### src/rtl/card_deal_scheduler.sv
// Deals the opening hand alternately player/dealer, then serves player/dealer hit requests round-robin.
// Optional shoe limit is compiled in with `define CARD_LIMIT_EN.
module card_deal_scheduler #(
  parameter int INIT_CARDS = 4,
  parameter int CARD_LIMIT = 52,
  parameter int DATA_W     = 4
) (
  input  logic              clk,
  input  logic              reset,
  input  logic              start_round,
  input  logic              player_req,
  input  logic              dealer_req,
  output logic              deck_req,
  input  logic [DATA_W-1:0] deck_card,
  output logic [DATA_W-1:0] card_out,
  output logic              card_valid,
  output logic              card_to_dealer,
  output logic              player_ack,
  output logic              dealer_ack,
  output logic              busy,
  output logic              init_done,
  output logic [3:0]        player_count,
  output logic [3:0]        dealer_count,
  output logic              shoe_empty
);

  localparam logic [2:0] S_IDLE         = 3'd0;
  localparam logic [2:0] S_INIT_DRAW    = 3'd1;
  localparam logic [2:0] S_INIT_DELIVER = 3'd2;
  localparam logic [2:0] S_READY        = 3'd3;
  localparam logic [2:0] S_HIT_DRAW     = 3'd4;
  localparam logic [2:0] S_HIT_DELIVER  = 3'd5;

  if (INIT_CARDS < 2 || INIT_CARDS > 14 || (INIT_CARDS % 2) != 0 ||
      CARD_LIMIT < 1 || DATA_W < 4) begin : g_bad_param
    $error("card_deal_scheduler: illegal parameter combination");
  end

  function automatic logic [3:0] sat_inc(input logic [3:0] v);
    return (v == 4'hF) ? v : v + 4'd1;
  endfunction

  function automatic logic is_legal_card(input logic [DATA_W-1:0] c);
    return (c != '0) && (c <= DATA_W'(10));
  endfunction

  logic [2:0] state;
  logic       ptr_dealer;
  logic       grant_dealer;
  logic [3:0] init_idx;
  logic       in_draw;
  logic       in_deliver;
  logic       strobe_ok;
  logic       card_legal;

  assign in_draw    = (state == S_INIT_DRAW) || (state == S_HIT_DRAW);
  assign in_deliver = (state == S_INIT_DELIVER) || (state == S_HIT_DELIVER);
  // A restart in the delivery cycle abandons the card, so strobes are masked combinationally.
  assign strobe_ok  = !reset && !start_round;
  assign card_legal = is_legal_card(deck_card);

  assign deck_req   = in_draw && !shoe_empty;
  assign card_valid = in_deliver && strobe_ok;
  assign player_ack = (state == S_HIT_DELIVER) && !grant_dealer && strobe_ok;
  assign dealer_ack = (state == S_HIT_DELIVER) &&  grant_dealer && strobe_ok;
  assign busy       = (state != S_IDLE) && (state != S_READY);

  always_ff @(posedge clk) begin
    if (reset) begin
      state          <= S_IDLE;
      ptr_dealer     <= 1'b0;
      grant_dealer   <= 1'b0;
      init_idx       <= 4'd0;
      card_out       <= '0;
      card_to_dealer <= 1'b0;
      init_done      <= 1'b0;
      player_count   <= 4'd0;
      dealer_count   <= 4'd0;
    end else if (start_round) begin
      state        <= S_INIT_DRAW;
      init_idx     <= 4'd0;
      init_done    <= 1'b0;
      player_count <= 4'd0;
      dealer_count <= 4'd0;
    end else begin
      case (state)
        S_INIT_DRAW: begin
          if (!shoe_empty && card_legal) begin
            card_out       <= deck_card;
            card_to_dealer <= init_idx[0];
            state          <= S_INIT_DELIVER;
          end
        end
        S_INIT_DELIVER: begin
          if (card_to_dealer) dealer_count <= sat_inc(dealer_count);
          else                player_count <= sat_inc(player_count);
          init_idx <= init_idx + 4'd1;
          if (init_idx == 4'(INIT_CARDS - 1)) begin
            state     <= S_READY;
            init_done <= 1'b1;
          end else begin
            state <= S_INIT_DRAW;
          end
        end
        S_READY: begin
          // Contention goes to the pointer; a lone requester wins regardless of it.
          if (player_req || dealer_req) begin
            grant_dealer <= dealer_req && (!player_req || ptr_dealer);
            state        <= S_HIT_DRAW;
          end
        end
        S_HIT_DRAW: begin
          if (!shoe_empty && card_legal) begin
            card_out       <= deck_card;
            card_to_dealer <= grant_dealer;
            state          <= S_HIT_DELIVER;
          end
        end
        S_HIT_DELIVER: begin
          if (grant_dealer) dealer_count <= sat_inc(dealer_count);
          else              player_count <= sat_inc(player_count);
          ptr_dealer <= !grant_dealer;
          state      <= S_READY;
        end
        default: state <= S_IDLE;
      endcase
    end
  end

`ifdef CARD_LIMIT_EN
  localparam int SHOE_W = $clog2(CARD_LIMIT + 1);

  logic [SHOE_W-1:0] shoe_cnt;

  // Shoe usage spans rounds; only reset returns the cards.
  always_ff @(posedge clk) begin
    if (reset) begin
      shoe_cnt <= '0;
    end else if (card_valid && !shoe_empty) begin
      shoe_cnt <= shoe_cnt + SHOE_W'(1);
    end
  end

  assign shoe_empty = (shoe_cnt >= SHOE_W'(CARD_LIMIT));
`else
  assign shoe_empty = 1'b0;
`endif

endmodule

### config.mk
export PLATFORM = asap7
export DESIGN_NAME = card_deal_scheduler
export DESIGN_NICKNAME = d
export VERILOG_FILES = /design/src/rtl/card_deal_scheduler.sv
export SDC_FILE = /design/constraint.sdc
export NUM_CORES = 1
export LEC_CHECK = 0
export BUFFER_PORTS_ARGS = -buffer_cell BUFx2_ASAP7_75t_R
export CAP_MARGIN = 20
export CELL_PAD_IN_SITES_DETAIL_PLACEMENT = 1
export CELL_PAD_IN_SITES_GLOBAL_PLACEMENT = 1
export CORE_MARGIN = 1.5
export CORE_UTILIZATION = 35
export CORNER = TC
export DETAILED_ROUTE_END_ITERATION = 6
export PLACE_DENSITY = 0.69
export SLEW_MARGIN = 10
export SYNTH_ARGS = -nofsm -noshare
export SYNTH_HDL_FRONTEND = slang
export SYNTH_SLANG_ARGS = --single-unit
export TNS_END_PERCENT = 10
### constraint.sdc
# times in ps, capacitances in fF
create_clock -name clk -period 260 [get_ports clk]
set_input_delay 26 -clock clk [delete_from_list [all_inputs] [get_ports clk]]
set_output_delay 26 -clock clk [all_outputs]
set_load 0.5 [all_outputs]
==> out/qor.yml, run 1 <==
grt_overflow: 0
worst_slew_pin_slew_ps: 85.0
critPathKind: "register to register"
design_area_um2: 23.1
final.period_utilization_pct: 98.2
cpMaxStageDelayCell: "DFFHQNx2"
clk-insertion-delay-late_ps: 49
drive_gt1_share_pct: 46.5
synthTopCellsByArea: "DFFHQNx1 36%, OA211x2 7.6%, INVx1 5.9%"
avgSynthCellArea_um2: 0.125
clock-root-buffer: "BUFx2"
cts.htree.levels: 1
grt_max_degree: 13
hold_class: "primary input to register"
synth_largest_type_area_fraction_pct: 36.5
post-route-drc-count: 0
nets: 195
syn_area_um2: 18.4
crit_chain: "BUFx3 > BUFx3 > NAND2x1 > OR4x2 > XOR2x2 > AND2x2"
synth.most_common_cell: "INVx1"
core_area_um2: 50.8
first_global_vias: 1454
gp_congestion: 0.510
synth_seq_cells: 23
syn2layout_area_growth_pct: 25.6
stdcell_count: 237
placed_cells: 224
grt_pass1_wl_um: 669
syn-instance-count: 147
dpl_cell_area_um2: 21.6
routedWlPerCell_um: 1.77
maxCapViolCount: 0
slew_headroom_pct: 73.4
ys_async_sr_fraction_pct: 0
grtUsageTotal_pct: 5.02
setup_violations: 0
pwr_density_cell_nw_per_um2: 8120
clockBufferDepth: 2
cpPeakStageDelay_ps: 70
start_util_pct: 36.2
hold_violations: 0
vdd_ir_drop_max_uv: 1880
hpwl_um: 323
viasPerCell: 6.16
status: "finished clean"
utilization_pct: 45.5
grtUsagem4_pct: 1.74
yosys.area.top_type: "DFFHQNx1"
worst_clock_skew_ps: 4.17
yosys_warnings: 1
seq_area_frac_synth_pct: 36.5
m2_usage_pct: 11.0
ys.flop_type: "DFFHQNx1"
path_clk_slew_ps: 39
synth.distinct_cells: 33
rsz0062_at_grt: "yes"
report.power.total_uw: 188
fmax_mhz: 3920
port_buffers: 27
num_io_pins: 29
antenna_left: 0
cp_max_fo: 6
die_y_um: 10.3
synth_common_cells: "25 x INVx1, 23 x DFFHQNx1, 12 x OA211x2"
drt_iter0_markers: 25
drt_first_pass_iters: 3
die_w_um: 10.3
crit_arrival_ps: 297
p_leak_uw: 0.0217
numCtsBuffers: 3
gr-usage-m3_pct: 10.2
crit_required_ps: 302
cp_common_cell: "BUFx3"
fin_crit_ps: 255
startpoint_type: "register"
end_kind: "register"
syn_nets: 156
timing.hold.ws_ps: 2.58
num_rows: 26
top_usage_layer: "M2"
clock-sinks: 23
antenna-diode-count: 0
drt-total-wl_um: 419
num_vias: 1459
cts_tree: "done"
die_area_um2: 105
nFillCells: 340
finalMaxSlewViolations: 0
## layout make-up
type | instances | area, um2 | share of cell area, %
clock buffers | 4 | 0.292 | 1.26
tie cells | 1 | 0.0437 | 0.189
well taps | 52 | 1.52 | 6.56
repair buffers | 41 | 3.35 | 14.5
multi-input cells | 89 | 9.90 | 42.8
inverters | 27 | 1.27 | 5.49
flip-flops and latches | 23 | 6.74 | 29.1
## sequential cells by signal (all words and copies together), names as in the netlist
name            cells
card_out            4
init_done           1
state               3
init_idx            4
grant_dealer        1
card_to_dealer      1
dealer_count        4
ptr_dealer          1
player_count        4
## logic make-up (layout without fill, tap and decap cells)
family	after synthesis	after routing	share of synthesized area, %
simple gates	41	41	21.2
xor+xnor	4	4	3.49
other cells	1	1	0.238
flops	23	23	36.5
buf+inv	34	72	10.5
compound gates	44	44	28.1
## per-layer routing
metal  wire, um  up-vias
M5           13        0
M4           23       15
M2          184      819
M3          198       43
M6            0        0
M1            -      582
M7            0        -
## per-stage QoR
step	setup slack [ps]	TNS (ps)
2_1_floorplan	38.7	0
3_5_place_dp	15.8	0
5_1_grt	-2.04	-5.38
3_3_place_gp	21.1	0
4_1_cts	-2.08	-2.08
6_report	4.78	0
## power by group
part           switching, uW  leakage (uW)  internal, uW
Sequential              1.42       0.00516           107
Combinational           15.5        0.0162          16.6
Clock                   31.7      0.000273          15.8
## cell usage in the layout, fill, tap and decap left out, types with 5 or more instances in the layout
master     n
OA211x2   12
BUFx2     30
INVx1     23
NOR2x1     5
AND3x1     5
OA21x2     7
AO21x1     9
AOI211x1   5
NAND2x1    6
BUFx3     12
DFFHQNx1  21
## path summary, 6_finish.rpt
| path | from | endpoint | slack, ps | depth (start not counted) |
|---|---|---|---|---|
| worst max-delay path | state[2] | init_idx[2] | 5 | 6 |
| worst min-delay path | reset | state[0] | 3 | 3 |
| worst max register to register | state[2] | init_idx[2] | 5 | 6 |
| worst min register to register | dealer_count[3] | dealer_count[2] | 57 | 1 |
## critical path: cells and delay by family (launching register included)
kind | cells | cell delay, ps
simple gates | 3 | 89
flops | 1 | 70
buf+inv | 2 | 48
xor+xnor | 1 | 39
## repair_timing
| action | 4_1_cts | 5_1_grt |
|---|---|---|
| hold buffers | 1 | 0 |
| cloned | 0 | 0 |
| setup buffers | 6 | 2 |
| endpoints found under the setup margin | 5 | 3 |
| gates resized for setup | 3 | 10 |
| endpoints found under the hold margin | 1 | 0 |
| pin swaps | 1 | 2 |
(Power assumes the default switching activity.)
==> run 2, diff against run 1 <==
Settings changed: ABC_AREA set to 1, PLACE_DENSITY 0.69 to 0.67.
Clock period 260 ps to 300 ps, I/O delays scaled along.
==> out/qor.yml, run 2 <==
status: "finished clean"
p_comb_share_pct: 18.2
antenna_left: 0
cp_max_fo: 6
num_vias: 1530
ff2ff_path_depth: 6
p_leak_uw: 0.0237
drt_iter0_markers: 8
worst_clock_skew_ps: 4.83
cts_hold_buf: 0
syn_area_um2: 22.8
yosys_warnings: 1
worstHoldStart: "reset"
whs_path_depth: 2
end_kind: "output port"
die_w_um: 11.1
switching_share_pct: 29.9
yosys.area.top_type: "DFFHQNx1"
mostFrequentLayoutCell: "BUFx2"
syn-instance-count: 182
synth_largest_type_area_fraction_pct: 29.4
cts_tree: "done"
num_rows: 29
rsz0062_at_grt: "no"
synth.distinct_cells: 29
timing.hold.ws_ps: 2.32
seq_area_frac_synth_pct: 29.4
final.period_utilization_pct: 96.4
hold_path_end: "card_out[2]"
start_util_pct: 36.2
slew_headroom_pct: 74.5
crit_required_ps: 270
clock-sinks: 23
nets: 223
post-route-drc-count: 0
startpoint_type: "register"
r2r-start: "state[1]"
synthTopCellsByArea: "DFFHQNx1 29%, AOI21x1 10%, NOR2x1 7.7%"
hold_class: "primary input to register"
synth_common_cells: "27 x INVx1, 23 x DFFHQNx1, 20 x AOI21x1, 20 x NOR2x1, 15 x NAND2x1"
internal-power_uw: 117
setup_tns_ps: 0
antenna-diode-count: 0
grt_max_degree: 13
crit_arrival_ps: 259
num_io_pins: 29
fin_ws_ps: 10.7
synth_seq_cells: 23
final_cell_mix: "31 x BUFx2, 27 x INVx1, 20 x NOR2x1, 20 x AOI21x1, 20 x DFFHQNx1"
path_clk_slew_ps: 38
place_ws_ps: 32.7
ff2ff_setup_slack_ps: 46
critPathKind: "register to output port"
syn_nets: 191
clock-root-buffer: "BUFx2"
power.share.clock_pct: 25.0
worst_slew_pin_slew_ps: 81.7
vdd_ir_drop_max_uv: 2240
pwr_density_cell_nw_per_um2: 6350
utilization_pct: 41.8
drt_first_pass_iters: 3
grt_overflow: 0
die_area_um2: 123
numCtsBuffers: 3
ys.flop_type: "DFFHQNx1"
drive_gt1_share_pct: 33.3
cts.htree.levels: 1
clk-insertion-delay-late_ps: 50
syn2layout_area_growth_pct: 15.3
synth.most_common_cell: "INVx1"
gp_congestion: 0.515
routedWlPerCell_um: 1.55
timing.rr.end: "card_out[3]"
avgSynthCellArea_um2: 0.125
first_global_vias: 1467
grtUsageTotal_pct: 4.27
finalMaxSlewViolations: 0
hold_violations: 0
fin_crit_ps: 289
core_area_um2: 63.0
p_seq_share_pct: 56.9
drt-total-wl_um: 420
viasPerCell: 5.65
grt_pass1_wl_um: 686
clockBufferDepth: 2
hpwl_um: 344
die_y_um: 11.1
fmax_mhz: 3460
p_switching_uw: 50.1
setup_violations: 0
port_buffers: 27
ys_async_sr_fraction_pct: 0
maxCapViolCount: 0
[run 2: kinds of logic after synthesis]
kind of cell	after synthesis	share of synthesized area (%)
AOI/OAI and AO/OA	50	24.7
xor gates and xnor gates	4	2.81
buffers and inverters	38	11.6
DFF	23	29.4
other	1	0.192
and+or+nand+nor	66	31.3
[run 2: how the worst max path moves through the flow]
| stage | from | endpoint | slack (ps) | depth (start not counted) |
|---|---|---|---|---|
| after floorplan | state[0] | dealer_count[0] | 72 | 9 |
| after global placement | state[2] | dealer_count[0] | 36 | 7 |
| after detailed placement | state[2] | dealer_count[0] | 33 | 7 |
| after CTS | state[1] | card_valid | 3 | 4 |
| after global routing | state[2] | card_valid | 1 | 4 |
| final | state[2] | card_valid | 11 | 4 |
[run 2: per-stage QoR]
stage	instances	area [um2]	power, uW
global route	271	26.3	172
global placement	263	25.6	129
CTS	267	26.0	167
floorplan	182	22.8	125
detailed placement	263	25.6	129
finish	271	26.3	167
[run 2: final cells by class]
| type | count | area [um2] |
|---|---|---|
| clock buffers | 4 | 0.292 |
| well taps | 58 | 1.69 |
| multi-input cells | 120 | 13.4 |
| flip-flops and latches | 23 | 6.75 |
| tie cells | 1 | 0.0437 |
| repair buffers | 33 | 2.49 |
| fillers | 438 | 36.7 |
| inverters | 32 | 1.62 |
[run 2: what timing repair did]
item / 4_1_cts / 5_1_grt
gates resized for setup: 3 / 0
setup buffers: 0 / 4
endpoints found under the setup margin: 2 / 2
[run 2: critical path, cell delays in order, from the launching register on]
cell and delay (ps):
DFFHQNx2 82, BUFx3 29, AND3x1 47, OA21x2 34
BUFx2 17
[run 2: layer usage]
metal	routed length (um)	track usage [%]	vias up
M1	-	-	639
M2	180	9.14	832
M3	195	8.31	46
M4	31	2.22	13
M5	13	1.08	0
M6	0	0	0
M7	0	0	-
[run 2: power groups by stage]
stage | combinational (uW) | sequential [uW] | clock [uW]
finish | 30.4 | 95.1 | 41.7
global route | 32.2 | 95.2 | 44.9
CTS | 29.3 | 95.6 | 42.5
detailed placement | 29.2 | 99.6 | 0
global placement | 29.3 | 99.6 | 0
floorplan | 27.1 | 97.6 | 0
==> run 3, diff against run 2 <==
Settings changed: ABC_AREA 1 to not set, PLACE_DENSITY 0.67 to 0.69.
==> out/qor.yml, run 3 (synthesized netlist as in run 1, its figures left out) <==
num_vias: 1399
placed_cells: 221
clock-root-buffer: "BUFx2"
p_leak_uw: 0.0196
startpoint_type: "register"
critPathKind: "register to output port"
grt_pass1_wl_um: 598
end_kind: "output port"
nFillCells: 352
num_io_pins: 29
hold_class: "primary input to register"
cts_tree: "done"
viasPerCell: 6.14
fin_ws_ps: 7.56
grt_max_degree: 14
drt-total-wl_um: 383
port_buffers: 27
hold_violations: 0
stdcell_count: 228
internal-power_uw: 128
syn2layout_area_growth_pct: 19.8
clk-insertion-delay-late_ps: 50
setup_tns_ps: 0
final.period_utilization_pct: 97.5
path_clk_slew_ps: 43
drt_iter0_markers: 23
gp_congestion: 0.510
p_seq_share_pct: 54.8
drive_gt1_share_pct: 40.9
fmax_mhz: 3420
p_switching_uw: 42.3
grtUsageTotal_pct: 4.51
drt_first_pass_iters: 2
rsz0062_at_grt: "no"
power.share.clock_pct: 31.2
setup_violations: 0
die_y_um: 10.3
post-route-drc-count: 0
antenna_left: 0
cts.htree.levels: 1
die_area_um2: 105
antenna-diode-count: 0
fin_crit_ps: 292
crit_required_ps: 270
first_global_vias: 1366
cp_max_fo: 11
final_cell_mix: "31 x BUFx2, 25 x INVx1, 21 x DFFHQNx1, 12 x OA211x2, 9 x AO21x1"
die_w_um: 10.3
maxCapViolCount: 0
worst_slew_pin_slew_ps: 81.1
p_comb_share_pct: 14.0
clock-sinks: 23
vdd_ir_drop_max_uv: 1690
crit_arrival_ps: 262
core_area_um2: 50.8
mostFrequentLayoutCell: "BUFx2"
numCtsBuffers: 3
routedWlPerCell_um: 1.68
start_util_pct: 36.2
status: "finished clean"
grt_overflow: 0
pwr_density_cell_nw_per_um2: 7730
num_rows: 26
slew_headroom_pct: 74.7
switching_share_pct: 24.8
hpwl_um: 307
clockBufferDepth: 2
nets: 186
place_ws_ps: 47.6
worst_clock_skew_ps: 5.28
finalMaxSlewViolations: 0
## run 3: changes by cell type in the layout (fill, tap and decap cells not counted), moves of 4 or more
cell | previous run | this run
NOR2x1 | 20 | 5
NAND2x1 | 15 | 7
OA21x2 | 3 | 7
OAI21x1 | 13 | 4
OA211x2 | 0 | 12
NOR2x2 | 7 | 0
AOI211x1 | 1 | 5
NAND3x1 | 6 | 1
AOI21x1 | 20 | 4
## run 3: what timing repair did
action	CTS	global route
hold endpoints to repair	1	0
setup buffers	2	0
hold buffers	1	0
gates resized for setup	2	0
setup endpoints to repair	1	0
## run 3: path summary, 6_finish.rpt
kind | slack, ps | startpoint | cells past startpoint | end
setup / recovery | 8 | state[2] | 4 | player_ack
hold / removal | 5 | reset | 3 | state[0]
setup reg to reg | 57 | state[2] | 4 | card_out[1]
hold reg to reg | 58 | dealer_count[3] | 1 | dealer_count[2]
## run 3: cell type report
type	count	area (um2)	share of cell area [%]
Clock buffer	4	0.423	1.92
Tap cell	52	1.52	6.88
Inverter	27	1.22	5.56
Multi-Input combinational cell	89	9.71	44.0
Tie cell	1	0.0437	0.198
Sequential cell	23	6.74	30.6
Timing Repair Buffer	32	2.39	10.8
## run 3: stage by stage
| stage | util [%] | hold slack, ps | cell area [um2] | power (uW) |
|---|---|---|---|---|
| 4_1_cts | 43.4 | 5.21 | 22.0 | 172 |
| 6_report | 43.4 | 4.87 | 22.0 | 170 |
| 5_1_grt | 43.4 | 4.08 | 22.0 | 175 |
| 2_1_floorplan | - | 26.5 | 18.4 | 115 |
| 3_5_place_dp | 42.0 | 50.3 | 21.3 | 120 |
| 3_3_place_gp | 42.0 | 51.3 | 21.3 | 120 |
## run 3: per-layer routing
layer / vias up / global-route usage, % / routed length, um / part of all wire, %
M7: - / 0 / 0 / 0
M3: 61 / 9.06 / 180 / 47
M2: 756 / 9.81 / 164 / 43
M5: 0 / 1.27 / 12 / 3.1
M6: 0 / 0 / 0 / 0
M4: 18 / 1.70 / 26 / 6.8
M1: 564 / - / - / -
## run 3: critical path, cell delays in order (launching register included)
cell and delay (ps):
DFFHQNx2 93, INVx3 22, AND4x2 51, AND2x2 26, BUFx2 17
## run 3: power groups by stage
stage	logic, uW	clock network (uW)	registers [uW]
floorplan	17.0	0	97.6
global placement	22.1	0	98.2
detailed placement	22.2	0	98.2
CTS	24.1	54.1	93.4
global route	25.3	56.4	93.5
finish	23.9	53.2	93.4
